--- src/rtl/tetris_pkg.sv ---
// Shared encodings for the move-command path: sel codes, button indices and repeat FSM states.
package tetris_pkg;

    localparam logic [1:0] SEL_ROT   = 2'b00;
    localparam logic [1:0] SEL_LEFT  = 2'b01;
    localparam logic [1:0] SEL_RIGHT = 2'b10;
    localparam logic [1:0] SEL_FALL  = 2'b11;

    localparam int unsigned BTN_ROT   = 0;
    localparam int unsigned BTN_LEFT  = 1;
    localparam int unsigned BTN_RIGHT = 2;
    localparam int unsigned BTN_DOWN  = 3;

    localparam logic [1:0] RPT_IDLE   = 2'b00;
    localparam logic [1:0] RPT_DELAY  = 2'b01;
    localparam logic [1:0] RPT_REPEAT = 2'b10;

    typedef struct packed {
        logic fall;
        logic rot;
        logic left;
        logic right;
    } pend_t;

    function automatic int unsigned umax(input int unsigned a, input int unsigned b);
        return (a > b) ? a : b;
    endfunction

    // One spare bit so a counter holding the largest period value can never wrap.
    function automatic int unsigned cnt_width(input int unsigned max_val);
        return $clog2(max_val) + 1;
    endfunction

endpackage

--- src/rtl/btn_debounce.sv ---
// Two-flop synchroniser followed by a stability counter; the level only moves
// after DEB_CYCLES consecutive samples disagree with it.
module btn_debounce #(
    parameter int unsigned DEB_CYCLES = 1_000_000
) (
    input  logic clk,
    input  logic rst,
    input  logic btn_i,
    output logic level_o
);

    localparam int unsigned   CW       = $clog2(DEB_CYCLES) + 1;
    localparam logic [CW-1:0] CNT_LAST = CW'(DEB_CYCLES - 1);

    logic          meta_q;
    logic          sync_q;
    logic          level_q;
    logic          level_d;
    logic [CW-1:0] cnt_q;
    logic [CW-1:0] cnt_d;

    always_comb begin
        cnt_d   = cnt_q;
        level_d = level_q;
        if (sync_q == level_q) begin
            cnt_d = '0;
        end else if (cnt_q == CNT_LAST) begin
            cnt_d   = '0;
            level_d = sync_q;
        end else begin
            cnt_d = cnt_q + CW'(1);
        end
    end

    always_ff @(posedge clk) begin
        if (rst) begin
            meta_q  <= 1'b0;
            sync_q  <= 1'b0;
            cnt_q   <= '0;
            level_q <= 1'b0;
        end else begin
            meta_q  <= btn_i;
            sync_q  <= meta_q;
            cnt_q   <= cnt_d;
            level_q <= level_d;
        end
    end

    assign level_o = level_q;

endmodule

--- src/rtl/move_cmd_gen.sv ---
// Turns the raw board buttons and the gravity tick into single-cycle move
// commands on sel, qualified by sel_valid, for mem_addr_gen.
module move_cmd_gen
    import tetris_pkg::*;
#(
    parameter int unsigned DEB_CYCLES       = 1_000_000,
    parameter int unsigned REPEAT_DELAY     = 25_000_000,
    parameter int unsigned REPEAT_RATE      = 10_000_000,
    parameter int unsigned FALL_PERIOD      = 50_000_000,
    parameter int unsigned SOFT_FALL_PERIOD = 5_000_000
) (
    input  logic       clk,
    input  logic       rst,
    input  logic       btn_left,
    input  logic       btn_right,
    input  logic       btn_rot,
    input  logic       btn_down,
    input  logic       stop,
    input  logic       gameover,
    output logic [1:0] sel,
    output logic       sel_valid
);

    localparam int unsigned   RW         = cnt_width(umax(REPEAT_DELAY, REPEAT_RATE));
    localparam int unsigned   GW         = cnt_width(umax(FALL_PERIOD, SOFT_FALL_PERIOD));
    localparam logic [RW-1:0] DELAY_LAST = RW'(REPEAT_DELAY - 1);
    localparam logic [RW-1:0] RATE_LAST  = RW'(REPEAT_RATE - 1);
    localparam logic [GW-1:0] FALL_LAST  = GW'(FALL_PERIOD - 1);
    localparam logic [GW-1:0] SOFT_LAST  = GW'(SOFT_FALL_PERIOD - 1);

    logic [3:0] btn_raw;
    logic [3:0] btn_lvl;
    logic [2:0] lvl_prev_q;
    logic [2:0] btn_rise;
    logic [1:0] dir_lvl;
    logic [1:0] dir_rise;
    logic       both_held;

    // Index 0 = left, 1 = right.
    logic [1:0][1:0]    rpt_state_q;
    logic [1:0][1:0]    rpt_state_d;
    logic [1:0][RW-1:0] rpt_cnt_q;
    logic [1:0][RW-1:0] rpt_cnt_d;
    logic [1:0]         rpt_fire;

    logic [GW-1:0] grav_cnt_q;
    logic [GW-1:0] grav_cnt_d;
    logic [GW-1:0] period_last;
    logic          fall_wrap;

    pend_t      pend_q;
    pend_t      pend_d;
    pend_t      req;
    logic [1:0] sel_q;
    logic [1:0] sel_d;
    logic       sel_valid_q;
    logic       sel_valid_d;

    assign btn_raw = {btn_down, btn_right, btn_left, btn_rot};

    for (genvar g = 0; g < 4; g++) begin : g_deb
        btn_debounce #(
            .DEB_CYCLES(DEB_CYCLES)
        ) u_deb (
            .clk    (clk),
            .rst    (rst),
            .btn_i  (btn_raw[g]),
            .level_o(btn_lvl[g])
        );
    end

    assign btn_rise  = btn_lvl[2:0] & ~lvl_prev_q;
    assign dir_lvl   = btn_lvl[BTN_RIGHT:BTN_LEFT];
    assign dir_rise  = btn_rise[BTN_RIGHT:BTN_LEFT];
    assign both_held = &dir_lvl;

    // Auto-repeat for left/right; a release, a chord of both, or gameover
    // returns to IDLE, so a fresh press is needed to restart the sequence.
    always_comb begin
        rpt_state_d = rpt_state_q;
        rpt_cnt_d   = rpt_cnt_q;
        rpt_fire    = '0;
        for (int unsigned i = 0; i < 2; i++) begin
            if (gameover || both_held || !dir_lvl[i]) begin
                rpt_state_d[i] = RPT_IDLE;
                rpt_cnt_d[i]   = '0;
            end else begin
                case (rpt_state_q[i])
                    RPT_IDLE: begin
                        if (dir_rise[i]) begin
                            rpt_state_d[i] = RPT_DELAY;
                            rpt_cnt_d[i]   = '0;
                        end
                    end
                    RPT_DELAY: begin
                        if (rpt_cnt_q[i] == DELAY_LAST) begin
                            rpt_state_d[i] = RPT_REPEAT;
                            rpt_cnt_d[i]   = '0;
                            rpt_fire[i]    = 1'b1;
                        end else begin
                            rpt_cnt_d[i] = rpt_cnt_q[i] + RW'(1);
                        end
                    end
                    RPT_REPEAT: begin
                        if (rpt_cnt_q[i] == RATE_LAST) begin
                            rpt_cnt_d[i] = '0;
                            rpt_fire[i]  = 1'b1;
                        end else begin
                            rpt_cnt_d[i] = rpt_cnt_q[i] + RW'(1);
                        end
                    end
                    default: begin
                        rpt_state_d[i] = RPT_IDLE;
                        rpt_cnt_d[i]   = '0;
                    end
                endcase
            end
        end
    end

    // >= rather than == so a switch to the shorter soft-drop period wraps at once.
    assign period_last = btn_lvl[BTN_DOWN] ? SOFT_LAST : FALL_LAST;

    always_comb begin
        grav_cnt_d = grav_cnt_q;
        fall_wrap  = 1'b0;
        if (stop) begin
            grav_cnt_d = '0;
        end else if (gameover) begin
            grav_cnt_d = grav_cnt_q;
        end else if (grav_cnt_q >= period_last) begin
            grav_cnt_d = '0;
            fall_wrap  = 1'b1;
        end else begin
            grav_cnt_d = grav_cnt_q + GW'(1);
        end
    end

    // New requests merge into the pending set before arbitration so a flag
    // raised this cycle can be granted this cycle.
    always_comb begin
        req = pend_q;
        if (btn_rise[BTN_ROT]) begin
            req.rot = 1'b1;
        end
        if (dir_rise[0] || rpt_fire[0]) begin
            req.left = 1'b1;
        end
        if (dir_rise[1] || rpt_fire[1]) begin
            req.right = 1'b1;
        end
        if (fall_wrap) begin
            req.fall = 1'b1;
        end
        if (stop) begin
            req.fall = 1'b0;
        end
        if (both_held) begin
            req.left  = 1'b0;
            req.right = 1'b0;
        end
        if (gameover) begin
            req = '0;
        end

        pend_d      = req;
        sel_d       = SEL_ROT;
        sel_valid_d = 1'b0;
        if (!sel_valid_q) begin
            if (req.fall) begin
                pend_d.fall = 1'b0;
                sel_d       = SEL_FALL;
                sel_valid_d = 1'b1;
            end else if (req.rot) begin
                pend_d.rot  = 1'b0;
                sel_d       = SEL_ROT;
                sel_valid_d = 1'b1;
            end else if (req.left) begin
                pend_d.left = 1'b0;
                sel_d       = SEL_LEFT;
                sel_valid_d = 1'b1;
            end else if (req.right) begin
                pend_d.right = 1'b0;
                sel_d        = SEL_RIGHT;
                sel_valid_d  = 1'b1;
            end
        end
    end

    always_ff @(posedge clk) begin
        if (rst) begin
            lvl_prev_q  <= '0;
            rpt_state_q <= {RPT_IDLE, RPT_IDLE};
            rpt_cnt_q   <= '0;
            grav_cnt_q  <= '0;
            pend_q      <= '0;
            sel_q       <= SEL_ROT;
            sel_valid_q <= 1'b0;
        end else begin
            lvl_prev_q  <= btn_lvl[2:0];
            rpt_state_q <= rpt_state_d;
            rpt_cnt_q   <= rpt_cnt_d;
            grav_cnt_q  <= grav_cnt_d;
            pend_q      <= pend_d;
            sel_q       <= sel_d;
            sel_valid_q <= sel_valid_d;
        end
    end

    assign sel       = sel_q;
    assign sel_valid = sel_valid_q;

endmodule

--- config.mk ---
export PLATFORM = ihp-sg13g2
export DESIGN_NAME = move_cmd_gen
export DESIGN_NICKNAME = d
export VERILOG_FILES = /design/src/rtl/tetris_pkg.sv /design/src/rtl/btn_debounce.sv /design/src/rtl/move_cmd_gen.sv
export SDC_FILE = /design/constraint.sdc
export NUM_CORES = 1
export LEC_CHECK = 0
export BUFFER_PORTS_ARGS = -buffer_cell sg13g2_buf_2
export CAP_MARGIN = 20
export CORE_MARGIN = 22
export CORE_UTILIZATION = 30
export CTS_CLUSTER_SIZE = 6
export DETAILED_ROUTE_END_ITERATION = 16
export SLEW_MARGIN = 40
export SYNTH_ARGS = -nofsm -noshare
export SYNTH_HDL_FRONTEND = slang
export SYNTH_SLANG_ARGS = --single-unit
--- constraint.sdc ---
create_clock -name clk -period 1.53 [get_ports clk]
set_clock_uncertainty 0.05 [all_clocks]
set_input_delay 0.306 -clock clk [delete_from_list [all_inputs] [get_ports clk]]
set_output_delay 0.306 -clock clk [all_outputs]
set_load 0.01 [all_outputs]
--- ihp-sg13g2_excerpts/config.mk ---
# From ihp-sg13g2/config.mk (excerpt)
# A value set with ?= is a default, which the design's own settings replace.
export DONT_USE_CELLS += \
sg13g2_lgcp_1 \
sg13g2_sighold \
sg13g2_slgcp_1 \
sg13g2_dfrbp_2
export IO_PLACER_V ?= Metal2
export IO_PLACER_H ?= Metal3
export CORE_MARGIN ?= 17.5
export PLACE_DENSITY ?= 0.65
export MIN_ROUTING_LAYER    ?= Metal2
export MAX_ROUTING_LAYER    ?= Metal5
--- ihp-sg13g2_excerpts/tech.lef ---
# From ihp-sg13g2/lef/sg13g2_tech.lef (excerpt)
LAYER Metal2
  TYPE ROUTING ;
  DIRECTION VERTICAL ;
  PITCH 0.48 ;
  WIDTH 0.20 ;
END Metal2
LAYER Metal3
  TYPE ROUTING ;
  DIRECTION HORIZONTAL ;
  PITCH 0.42 ;
  WIDTH 0.20 ;
END Metal3
LAYER Metal4
  TYPE ROUTING ;
  DIRECTION VERTICAL ;
  PITCH 0.48 ;
  WIDTH 0.20 ;
END Metal4
LAYER Metal5
  TYPE ROUTING ;
  DIRECTION HORIZONTAL ;
  PITCH 0.42 ;
  WIDTH 0.20 ;
END Metal5
# From ihp-sg13g2/lef/sg13g2_stdcell.lef (excerpt)
SITE CoreSite
  CLASS CORE ;
  SIZE 0.48 BY 3.78 ;
END CoreSite
--- ihp-sg13g2_excerpts/setRC.tcl ---
# From ihp-sg13g2/setRC.tcl (excerpt)
# Resistance in kohm and capacitance in pF, per um of wire. Final timing uses extracted values instead.
set_layer_rc -layer Metal2 -resistance 2.53519E-03 -capacitance 1.69121E-04
set_layer_rc -layer Metal3 -resistance 1.54329E-03 -capacitance 1.82832E-04
set_layer_rc -layer Metal4 -resistance 6.31424E-04 -capacitance 1.66454E-04
set_layer_rc -layer Metal5 -resistance 6.84051E-04 -capacitance 8.57431E-05
set_wire_rc -signal -resistance 2.07259E-03 -capacitance 1.73072E-04
set_wire_rc -clock -resistance 2.48603E-03 -capacitance 1.44812E-04
--- ihp-sg13g2_excerpts/cells.lib ---
/* Excerpt of the cell library that the flow read, with its values unchanged. Cells: for some kinds
   of gate, the type with the most total area after synthesis of run 1. It also covers part of the
   worst setup path after layout of run 1. Delay tables are given for some arcs of that path. Other
   cells, attributes and tables are omitted. */
/* ihp-sg13g2/lib/sg13g2_stdcell_typ_1p20V_25C.lib */
library (sg13g2_stdcell_typ_1p20V_25C) {
  delay_model : table_lookup;
  capacitive_load_unit (1,pf);
  leakage_power_unit : "1pW";
  time_unit : "1ns";
  voltage_unit : "1V";
  nom_temperature : 25;
  nom_voltage : 1.2;
  operating_conditions (sg13g2_stdcell_typ_1p20V_25C) {
    process : 1;
    temperature : 25;
    voltage : 1.2;
  }
  lu_table_template (TIMING_DELAY_7x7ds1) {
    variable_1 : input_net_transition;
    variable_2 : total_output_net_capacitance;
  }
  cell (sg13g2_dfrbpq_1) {
    area : 48.9888;
    cell_leakage_power : 510.516;
    pin (Q) {
      direction : "output";
      function : "IQ";
      timing () {
        related_pin : "CLK";
        timing_sense : non_unate;
        timing_type : rising_edge;
        cell_rise (TIMING_DELAY_7x7ds1) {
          index_1 ("0.0186, 0.0966, 0.174, 0.3294, 0.6408, 1.263, 2.5074");
          index_2 ("0.001, 0.0234, 0.039, 0.0648, 0.108, 0.18, 0.3");
          values ( \
            "0.156312, 0.221556, 0.264872, 0.336742, 0.456284, 0.655461, 0.98727", \
            "0.193883, 0.259702, 0.303134, 0.374646, 0.494267, 0.693571, 1.02603", \
            "0.219552, 0.28525, 0.328671, 0.400172, 0.519756, 0.718981, 1.05283", \
            "0.258003, 0.323679, 0.367198, 0.438686, 0.558207, 0.75734, 1.0894", \
            "0.313349, 0.378983, 0.422406, 0.494019, 0.613563, 0.812697, 1.14462", \
            "0.389671, 0.455303, 0.498808, 0.570266, 0.689911, 0.889149, 1.22102", \
            "0.492522, 0.55849, 0.601935, 0.673454, 0.793027, 0.992345, 1.32417" \
          );
        }
      }
    }
    pin (CLK) {
      direction : "input";
      capacitance : 0.00276968;
    }
    pin (D) {
      direction : "input";
      capacitance : 0.00141962;
    }
    pin (RESET_B) {
      direction : "input";
      capacitance : 0.00508666;
    }
    ff (IQ,IQN) {
      clear : "RESET_B'";
      clocked_on : "CLK";
      next_state : "D";
    }
  }
  cell (sg13g2_nand2_1) {
    area : 7.2576;
    pin (Y) {
      direction : "output";
      function : "!(A*B)";
      timing () {
        related_pin : "B";
        timing_sense : negative_unate;
        timing_type : combinational;
        cell_fall (TIMING_DELAY_7x7ds1) {
          index_1 ("0.0186, 0.0966, 0.174, 0.3294, 0.6408, 1.263, 2.5074");
          index_2 ("0.001, 0.0234, 0.039, 0.0648, 0.108, 0.18, 0.3");
          values ( \
            "0.0350609, 0.128175, 0.191859, 0.297118, 0.473446, 0.766725, 1.25585", \
            "0.0596944, 0.16506, 0.229528, 0.335047, 0.5114, 0.805367, 1.2942", \
            "0.0739712, 0.196359, 0.264002, 0.370969, 0.547623, 0.84148, 1.33094", \
            "0.0923331, 0.247586, 0.323694, 0.43819, 0.618674, 0.913244, 1.40263", \
            "0.116725, 0.327295, 0.421046, 0.55329, 0.750662, 1.05624, 1.54838", \
            "0.151386, 0.445147, 0.56843, 0.735453, 0.970356, 1.31214, 1.83084", \
            "0.202186, 0.606791, 0.781096, 1.00635, 1.30755, 1.72415, 2.31785" \
          );
        }
      }
    }
    pin (A) {
      direction : "input";
      capacitance : 0.00288593;
    }
    pin (B) {
      direction : "input";
      capacitance : 0.00297812;
    }
  }
  cell (sg13g2_nor2_1) {
    area : 7.2576;
    cell_leakage_power : 82.9235;
    pin (Y) {
      direction : "output";
      function : "!(A+B)";
    }
    pin (A) {
      direction : "input";
      capacitance : 0.00304068;
    }
    pin (B) {
      direction : "input";
      capacitance : 0.00291906;
    }
  }
  cell (sg13g2_xor2_1) {
    area : 14.5152;
    cell_leakage_power : 184.817;
    pin (X) {
      direction : "output";
      function : "(A^B)";
    }
    pin (A) {
      direction : "input";
      capacitance : 0.00574527;
    }
    pin (B) {
      direction : "input";
      capacitance : 0.00513561;
    }
  }
}
The excerpt's cells in the synthesized netlist of run 1

Cells by type:

| cell type        | number | area of all instances (µm²) |
|---|---|---|
| dfrbpq_1         | 188    | 9209.9 |
| nor2_1           | 158    | 1146.7 |
| xor2_1           | 73     | 1059.6 |
| nand2_1          | 60     | 435.5 |
| other types (30) | 565    | 5865.7 |
| all cells        | 1044   | 17717.4 |

Cell delays on the worst setup path of the routed design of run 1

Loads are pin plus wire capacitance. Wire resistance can move a delay away from a plain table lookup.

Kind: register to register
Launch clock arrival: 0.3721 ns

Arcs:

| cell type | arc      | transitions  | wire delay to the input (ns) | slew at the input (ns) | fanout | load capacitance (pF) | arc delay (ns) | output arrival (ns) |
|---|---|---|---|---|---|---|---|---|
| dfrbpq_1  | CLK to Q | rise to rise | 0.0000                       | 0.0263                 | 3      | 0.0182                | 0.2101         | 0.5822 |
| nand4_1   | C to Y   | rise to fall | 0.0002                       | 0.0817                 | 1      | 0.0030                | 0.1165         | 0.6989 |
| buf_2     | A to X   | fall to fall | 0.0000                       | 0.0822                 | 3      | 0.0153                | 0.1100         | 0.8090 |
| buf_1     | A to X   | fall to fall | 0.0002                       | 0.0369                 | 4      | 0.0215                | 0.1111         | 0.9202 |
| nor4_2    | A to Y   | fall to rise | 0.0002                       | 0.0746                 | 4      | 0.0170                | 0.2254         | 1.1458 |
| buf_2     | A to X   | rise to rise | 0.0002                       | 0.2073                 | 4      | 0.0192                | 0.1544         | 1.3003 |
| nand2_1   | B to Y   | rise to fall | 0.0001                       | 0.0548                 | 1      | 0.0091                | 0.0823         | 1.3827 |
| xnor2_1   | B to Y   | fall to fall | 0.0001                       | 0.0674                 | 1      | 0.0044                | 0.1059         | 1.4887 |
| a22oi_1   | B2 to Y  | fall to rise | 0.0000                       | 0.0508                 | 1      | 0.0054                | 0.0870         | 1.5758 |
| nor2_1    | B to Y   | rise to fall | 0.0001                       | 0.0930                 | 1      | 0.0029                | 0.0485         | 1.6244 |

Arrival time: 1.6244 ns
Data required time: 1.7303 ns
Slack: 0.1059 ns

==> results of run 1 <==
cell usage after synthesis, types with 6 or more instances:
cell type	n
dfrbpq_1	188
nor2_1	158
xor2_1	73
xnor2_1	67
buf_1	62
nand2_1	60
nand4_1	51
nand3_1	49
nor3_1	42
inv_1	38
a21oi_1	30
o21ai_1	29
nor2b_1	26
and2_1	19
nor4_1	19
nand2b_1	14
or2_1	14
and4_1	13
or3_1	12
and3_1	10
buf_2	10
a22oi_1	7
nand3b_1	7
a221oi_1	6
mux2_1	6
registers in the layout, indices dropped and copies added, names as in the netlist:
name                 flops
pend_q                   4
grav_cnt_q              26
sel_valid                1
g_deb.u_deb.cnt_q       84
lvl_prev_q               3
sel                      2
rpt_cnt_q               52
g_deb.u_deb.meta_q       4
g_deb.u_deb.sync_q       4
g_deb.u_deb.level_o      4
rpt_state_q              4
worst max-delay path, stage by stage, from the launching register on:
cell and delay [ps]:
dfrbpq_1 210, nand4_1 120, buf_2 110, buf_1 110, nor4_2 230, buf_2 150, nand2_1 80, xnor2_1 110
a22oi_1 90, nor2_1 50
layer usage:
metal	global-route usage	vias to the layer above	part of all wire
Metal1	-	3993	-
Metal2	0.104	2987	0.56
Metal3	0.0656	63	0.42
Metal4	0.000106	0	0.013
Metal5	0	-	0
power by group through the flow:
| stage | Clock (mW) | Sequential [mW] | Combinational (mW) |
|---|---|---|---|
| 5_1_grt | 4.94 | 6.67 | 0.132 |
| 6_report | 4.61 | 6.67 | 0.111 |
| 3_5_place_dp | 0 | 6.73 | 0.102 |
| 2_1_floorplan | 0 | 6.73 | 0.0800 |
| 4_1_cts | 4.72 | 6.67 | 0.106 |
| 3_3_place_gp | 0 | 6.73 | 0.102 |
cell type report:
class                   count  area share
repair buffers             98      0.0391
tie cells                 188      0.0654
multi-input cells         741       0.371
inverters                  38     0.00991
flip-flops and latches    188       0.442
clock buffers              49      0.0721
clock inverters             4     0.00104
through the flow:
step | instances | hold WS, ps | area (um^2) | setup WS (ps)
floorplan | 1231 | 196 | 19100 | 43.1
global placement | 1239 | 199 | 19100 | 50.8
detailed placement | 1239 | 199 | 19100 | 9.59
CTS | 1294 | 9.46 | 20700 | 9.02
global route | 1306 | 4.87 | 20900 | -19.7
finish | 1306 | 37.3 | 20900 | 106
how the worst min path moves through the flow:
stage | start | to | cells past startpoint
2_1_floorplan | g_deb[0].u_deb.meta_q$_SDFF_PP0_ | g_deb[0].u_deb.sync_q$_SDFF_PP0_ | 1
3_3_place_gp | g_deb[0].u_deb.meta_q$_SDFF_PP0_ | g_deb[0].u_deb.sync_q$_SDFF_PP0_ | 1
3_5_place_dp | g_deb[0].u_deb.meta_q$_SDFF_PP0_ | g_deb[0].u_deb.sync_q$_SDFF_PP0_ | 1
4_1_cts | btn_left | g_deb[1].u_deb.meta_q$_SDFF_PP0_ | 2
5_1_grt | btn_left | g_deb[1].u_deb.meta_q$_SDFF_PP0_ | 2
6_report | btn_left | g_deb[1].u_deb.meta_q$_SDFF_PP0_ | 2
timing repair:
action                                  4_1_cts  5_1_grt
hold buffers                                  2        0
endpoints found under the setup margin        1       72
pin swaps                                     1       21
hold endpoints to repair                      2        0
setup buffers                                 0       12
gates resized for setup                       0       21
kinds of logic after synthesis:
kind of cell,Yosys count,synth area share
buffers and inverters,114,0.0465
xor gates and xnor gates,140,0.115
and+or+nand+nor,514,0.266
DFF,188,0.520
other,1,0.000410
muxes,6,0.00614
AOI/OAI and AO/OA,81,0.0463
cell usage in the layout (no fill, tap or decap), types with 19 or more instances in the layout:
cell type  instances
xor2_1            73
xnor2_1           67
buf_8             35
o21ai_1           29
nor3_1            41
nand3_1           49
buf_2             26
buf_1             67
a21oi_1           30
inv_1             42
and2_1            19
dfrbpq_1         184
nor2_1           157
nand4_1           51
tiehi            188
nor2b_1           26
nand2_1           59
==> impl_results.md, run 1 <==
- Pwr Total: 11.4 mW
- Seq. cell area: 9220 um^2
- Clock Pin Slew Worst Setup and Hold Paths: 30 ps
- Least-Margin Pin Slew: 332 ps
- Synth Register Bits: 188
- Routed wl Metal3: 10400 um
- Tapcells: 0
- Post-Syn Area: 17700 um^2
- Sw frac: 0.140
- CP startpoint: rpt_cnt_q[4]$_SDFFE_PP0P_
- Initial antenna violation count: 0
- Metal2 Wirelength: 13800 um
- Detailed Route Iter0 Violations: 248
- Core Footprint: 58800 um^2
- Routed WL per cell: 18.8 um
- Share of layout cells above drive strength 1: 0.0858
- Port Buffers: 10
- Die Y: 287 um
- Antenna diodes: 0
- Setup TNS after final layout: 0 ps
- Largest cells by area after synthesis: dfrbpq_1, nor2_1, xor2_1, xnor2_1, nand4_1
- RSZ-0062 raised after global routing: yes
- Syn Area/Cell: 17.0 um^2
- Total GRT Usage: 0.0413
- Row cnt: 64
- Die width: 287 um
- Ports: 11
- Via count: 7043
- Via density: 5.39
- Post-DP HPWL: 18100 um
- Syn Inst Count: 1044
- Comb power frac: 0.010
- Finish-stage setup viols: 0
- Worst R2R Setup Slack: 110 ps
- Filler instances: 3738
- Data required time at the worst endpoint: 1730 ps
- Final hold viol count: 0
- Reg2reg path depth: 9
- Critical R2R Launch: rpt_cnt_q[4]$_SDFFE_PP0P_
- Crit path to: rpt_cnt_q[17]$_SDFFE_PP0P_
- Largest net degree at the start of global routing: 17
- Max-fanout violation count: 1
- Starting Density: 0.302
- Yosys warning count: 1
- Post-Route WL: 24600 um
- Hold Path Class: in2reg
- Min Clock Period, post-route: 1420 ps
- Flop pwr share: 0.585
- WS Path Type: reg2reg
- Gr ovfl total: 0
- # DRC: 0
- Psw: 1.59 mW
- CTS tree: built
- Clk sinks: 188
- Area Overhead vs Synth: 17.8%
- Critical path arrival: 1620 ps
- Multi-input gate area: 7740 um^2
- Post-synthesis sequential area ratio: 0.520
- PwrDens: 546 nW/um^2
- Synth cell types: 34
- Failing checks: fanout limit
- Top_reg_cell synth: dfrbpq_1
- Nets: 1312
- Max-slew violation count: 0
- Fmax: 702 MHz
- R2r endpoint: rpt_cnt_q[17]$_SDFFE_PP0P_
- Crit end category: flip-flop
- H-tree depth: 5
- CTS buffer count: 49
- Metal4 wire length: 312 um
- DIE AREA: 82400 um^2
- Worst vdd ir: 16.4 mV
- Post-route ant nets: 0
- Gpl congestion: 0.458
- Max Root-Sink Buffers: 3
- Maxcap violations: 0
- Slew Limit Headroom: 0.868
- Post-synth top area cell: dfrbpq_1
- Clk network pwr share: 0.405
- Crit-path max FO: 4
- Worst-skew pair later-pin latency: 370 ps
- Vias in the first global route: 7339
- Startpoint class of the critical path: flip-flop
- Initial DRT Pass Iterations: 4
- Yosys top cell area share: 0.520
- Status: finished with violations
- CTS root buf: buf_8
- Internal Power: 9.80 mW
- Fin crit share: 0.931
- Post-layout util: 0.355
- P_leak: 2450 nW
- Global-route wire length before repair: 41800 um
No activity file was read; power rests on OpenSTA's default activity.
==> run 2, diff against run 1 <==
--- a/config.mk
+++ b/config.mk
@@ -11,6 +11,8 @@
 export CORE_UTILIZATION = 30
 export CTS_CLUSTER_SIZE = 6
 export DETAILED_ROUTE_END_ITERATION = 16
+export GPL_TIMING_DRIVEN = 0
+export REMOVE_ABC_BUFFERS = 1
 export SLEW_MARGIN = 40
 export SYNTH_ARGS = -nofsm -noshare
 export SYNTH_HDL_FRONTEND = slang
==> run 2 against run 1 <==
Against the previous run:
- the flow still finishes with violations (fanout limit)
- fmax decreased by 4.3%
- register-to-register slack lost 60 ps
- clock power is essentially flat
- non-clock buffer count shrank 1
- count of clock-buffer cells in the layout stayed put
- routed wire length rose by 2.4%
- sequential power about the same
- hold slack hardly changed
- sequential cell count unchanged
- critical path depth shrank 1
- final area increased by 0.50%
- die area unchanged
==> impl_results.md, run 2 (synthesis results as in run 1) <==
- Largest net degree at the start of global routing: 17 (unchanged)
- Total GRT Usage: 0.0415 (+0.000129)
- Hold Path Class: in2reg
- Post-route ant nets: 0 (unchanged)
- PwrDens: 543 nW/um^2 (-0.51%)
- Failing checks: fanout limit
- Top flop regs: g_deb.u_deb.cnt_q: 84 flops, rpt_cnt_q: 52 flops, grav_cnt_q: 26 flops
- Port Buffers: 10 (unchanged)
- Row cnt: 64 (unchanged)
- Worst R2R Setup Slack: 40 ps (-60 ps)
- Die Y: 287 um (unchanged)
- Non-filler cells, final: 1305 (-0.077%)
- Slew Limit Headroom: 0.840 (-0.0272)
- Critical path arrival: 1700 ps (+80 ps)
- Initial antenna violation count: 0 (unchanged)
- Final hold viol count: 0 (unchanged)
- Worst vdd ir: 7.95 mV (-51%)
- Worst-skew pair later-pin latency: 370 ps (about the same)
- WS Path Type: reg2reg
- Routed wl Metal3: 10700 um (+3.1%)
- Commonest non-fill, non-tap cells in the layout: tiehi, dfrbpq_1, nor2_1
- CTS tree: built
- Crit end category: flip-flop
- Min Clock Period, post-route: 1490 ps (+64.4 ps)
- Gpl congestion: 0.457 (-0.15%)
- Detailed Route Iter0 Violations: 207 (-17%)
- P_leak: 2440 nW (-0.45%)
- Startpoint class of the critical path: flip-flop
- Most common cell after layout, fill and taps aside: tiehi
- Finish-stage setup viols: 0 (unchanged)
- Routed WL per cell: 19.3 um (+2.5%)
- Post-DP HPWL: 17900 um (-0.89%)
- Initial DRT Pass Iterations: 4 (unchanged)
- Fmax: 672 MHz (-4.3%)
- Core Footprint: 58800 um^2 (unchanged)
- Area Overhead vs Synth: 18.4%
- Antenna diodes: 0 (unchanged)
- Max-slew violation count: 0 (unchanged)
- Nets: 1311 (-0.076%)
- H-tree depth: 5 (unchanged)
- Max Root-Sink Buffers: 3 (unchanged)
- Share of layout cells above drive strength 1: 0.105 (+0.0192)
- CTS buffer count: 49 (unchanged)
- # DRC: 0 (unchanged)
- Max-fanout violation count: 1 (unchanged)
- Data required time at the worst endpoint: 1740 ps (about the same)
- Fin crit share: 0.973 (+0.0421)
- Least-Margin Pin Slew: 400 ps (+68.2 ps)
- Post-layout util: 0.357 (+0.00179)
- Post-Route WL: 25200 um (+2.4%)
- Gr ovfl total: 0 (unchanged)
- Pwr Total: 11.4 mW (about the same)
- Via count: 7134 (+1.3%)
- Vias in the first global route: 7206 (-1.8%)
- Maxcap violations: 0 (unchanged)
- DIE AREA: 82400 um^2 (unchanged)
- Status: finished with violations
- Metal2 Wirelength: 14200 um (+2.6%)
- RSZ-0062 raised after global routing: yes
- Highest routed metal layer: Metal5
- Max reg flops: 84 (unchanged)
- Register with the most flip-flops: g_deb.u_deb.cnt_q
- Starting Density: 0.302 (unchanged)
- CTS Hold Bufs: 0 (-2)
- Metal4 wire length: 224 um (-28%)
- Clk sinks: 188 (unchanged)
- Crit-path max FO: 7 (+3)
- Via density: 5.47 (+1.4%)
- Tapcells: 0 (unchanged)
- Die width: 287 um (unchanged)
- Placed Instances: 1198 (-3.3%)
- Ports: 11 (unchanged)
- Clock Pin Slew Worst Setup and Hold Paths: 30 ps (about the same)
- CTS root buf: buf_8
- Global-route wire length before repair: 42000 um (+0.47%)
run 2: repair_timing:
item,4_1_cts,5_1_grt
setup buffers,24,31
resized for setup,12,48
endpoints found under the setup margin,92,136
pin swaps,22,35
run 2: metrics by stage:
stage / area, um^2 / worst slack (ps) / TNS [ps] / hold slack (ps)
after global placement: 18500 / -365 / -16070 / 204
after detailed placement: 18800 / -377 / -21470 / 205
after CTS: 20500 / 1.01 / 0 / 11.5
after floorplan: 18500 / -89.8 / -379 / 193
final: 21000 / 41.5 / 0 / 37.3
after global routing: 21000 / -20.3 / -139 / 5.10
run 2: area by class of cell:
type,instances,area (um^2)
clock buffer,49,1500
clock inverter,4,21.8
fill,3752,37800
inverter,38,207
multi-input combinational,741,7800
sequential,188,9230
tie,188,1360
timing repair buffer,97,846
run 2: report_power, final:
part	internal, mW	switching, mW	total, mW
clock network	3.11	1.50	4.61
logic	0.0238	0.0885	0.112
registers	6.67	0.00553	6.68
total	9.80	1.59	11.4
run 2: worst paths after layout:
kind	startpoint	to	cells after the start
max reg2reg	rpt_cnt_q[12]$_SDFFE_PP0P_	rpt_cnt_q[14]$_SDFFE_PP0P_	8
min	btn_rot	g_deb[0].u_deb.meta_q$_SDFF_PP0_	2
max	rpt_cnt_q[12]$_SDFFE_PP0P_	rpt_cnt_q[14]$_SDFFE_PP0P_	8
min reg2reg	g_deb[1].u_deb.meta_q$_SDFF_PP0_	g_deb[1].u_deb.sync_q$_SDFF_PP0_	1
run 2: worst max-delay path, stage by stage (launching register included):
cell,delay (ps)
dfrbpq_1,230
nand4_1,170
buf_1,120
nor4_2,130
and4_2,250
o21ai_1,110
o21ai_1,130
buf_4,140
nor2_1,40
run 2: per-layer routing:
metal | vias to the layer above | track usage
Metal5 | - | 0
Metal4 | 2 | 0
Metal2 | 3080 | 0.103
Metal3 | 65 | 0.0663
Metal1 | 3987 | -
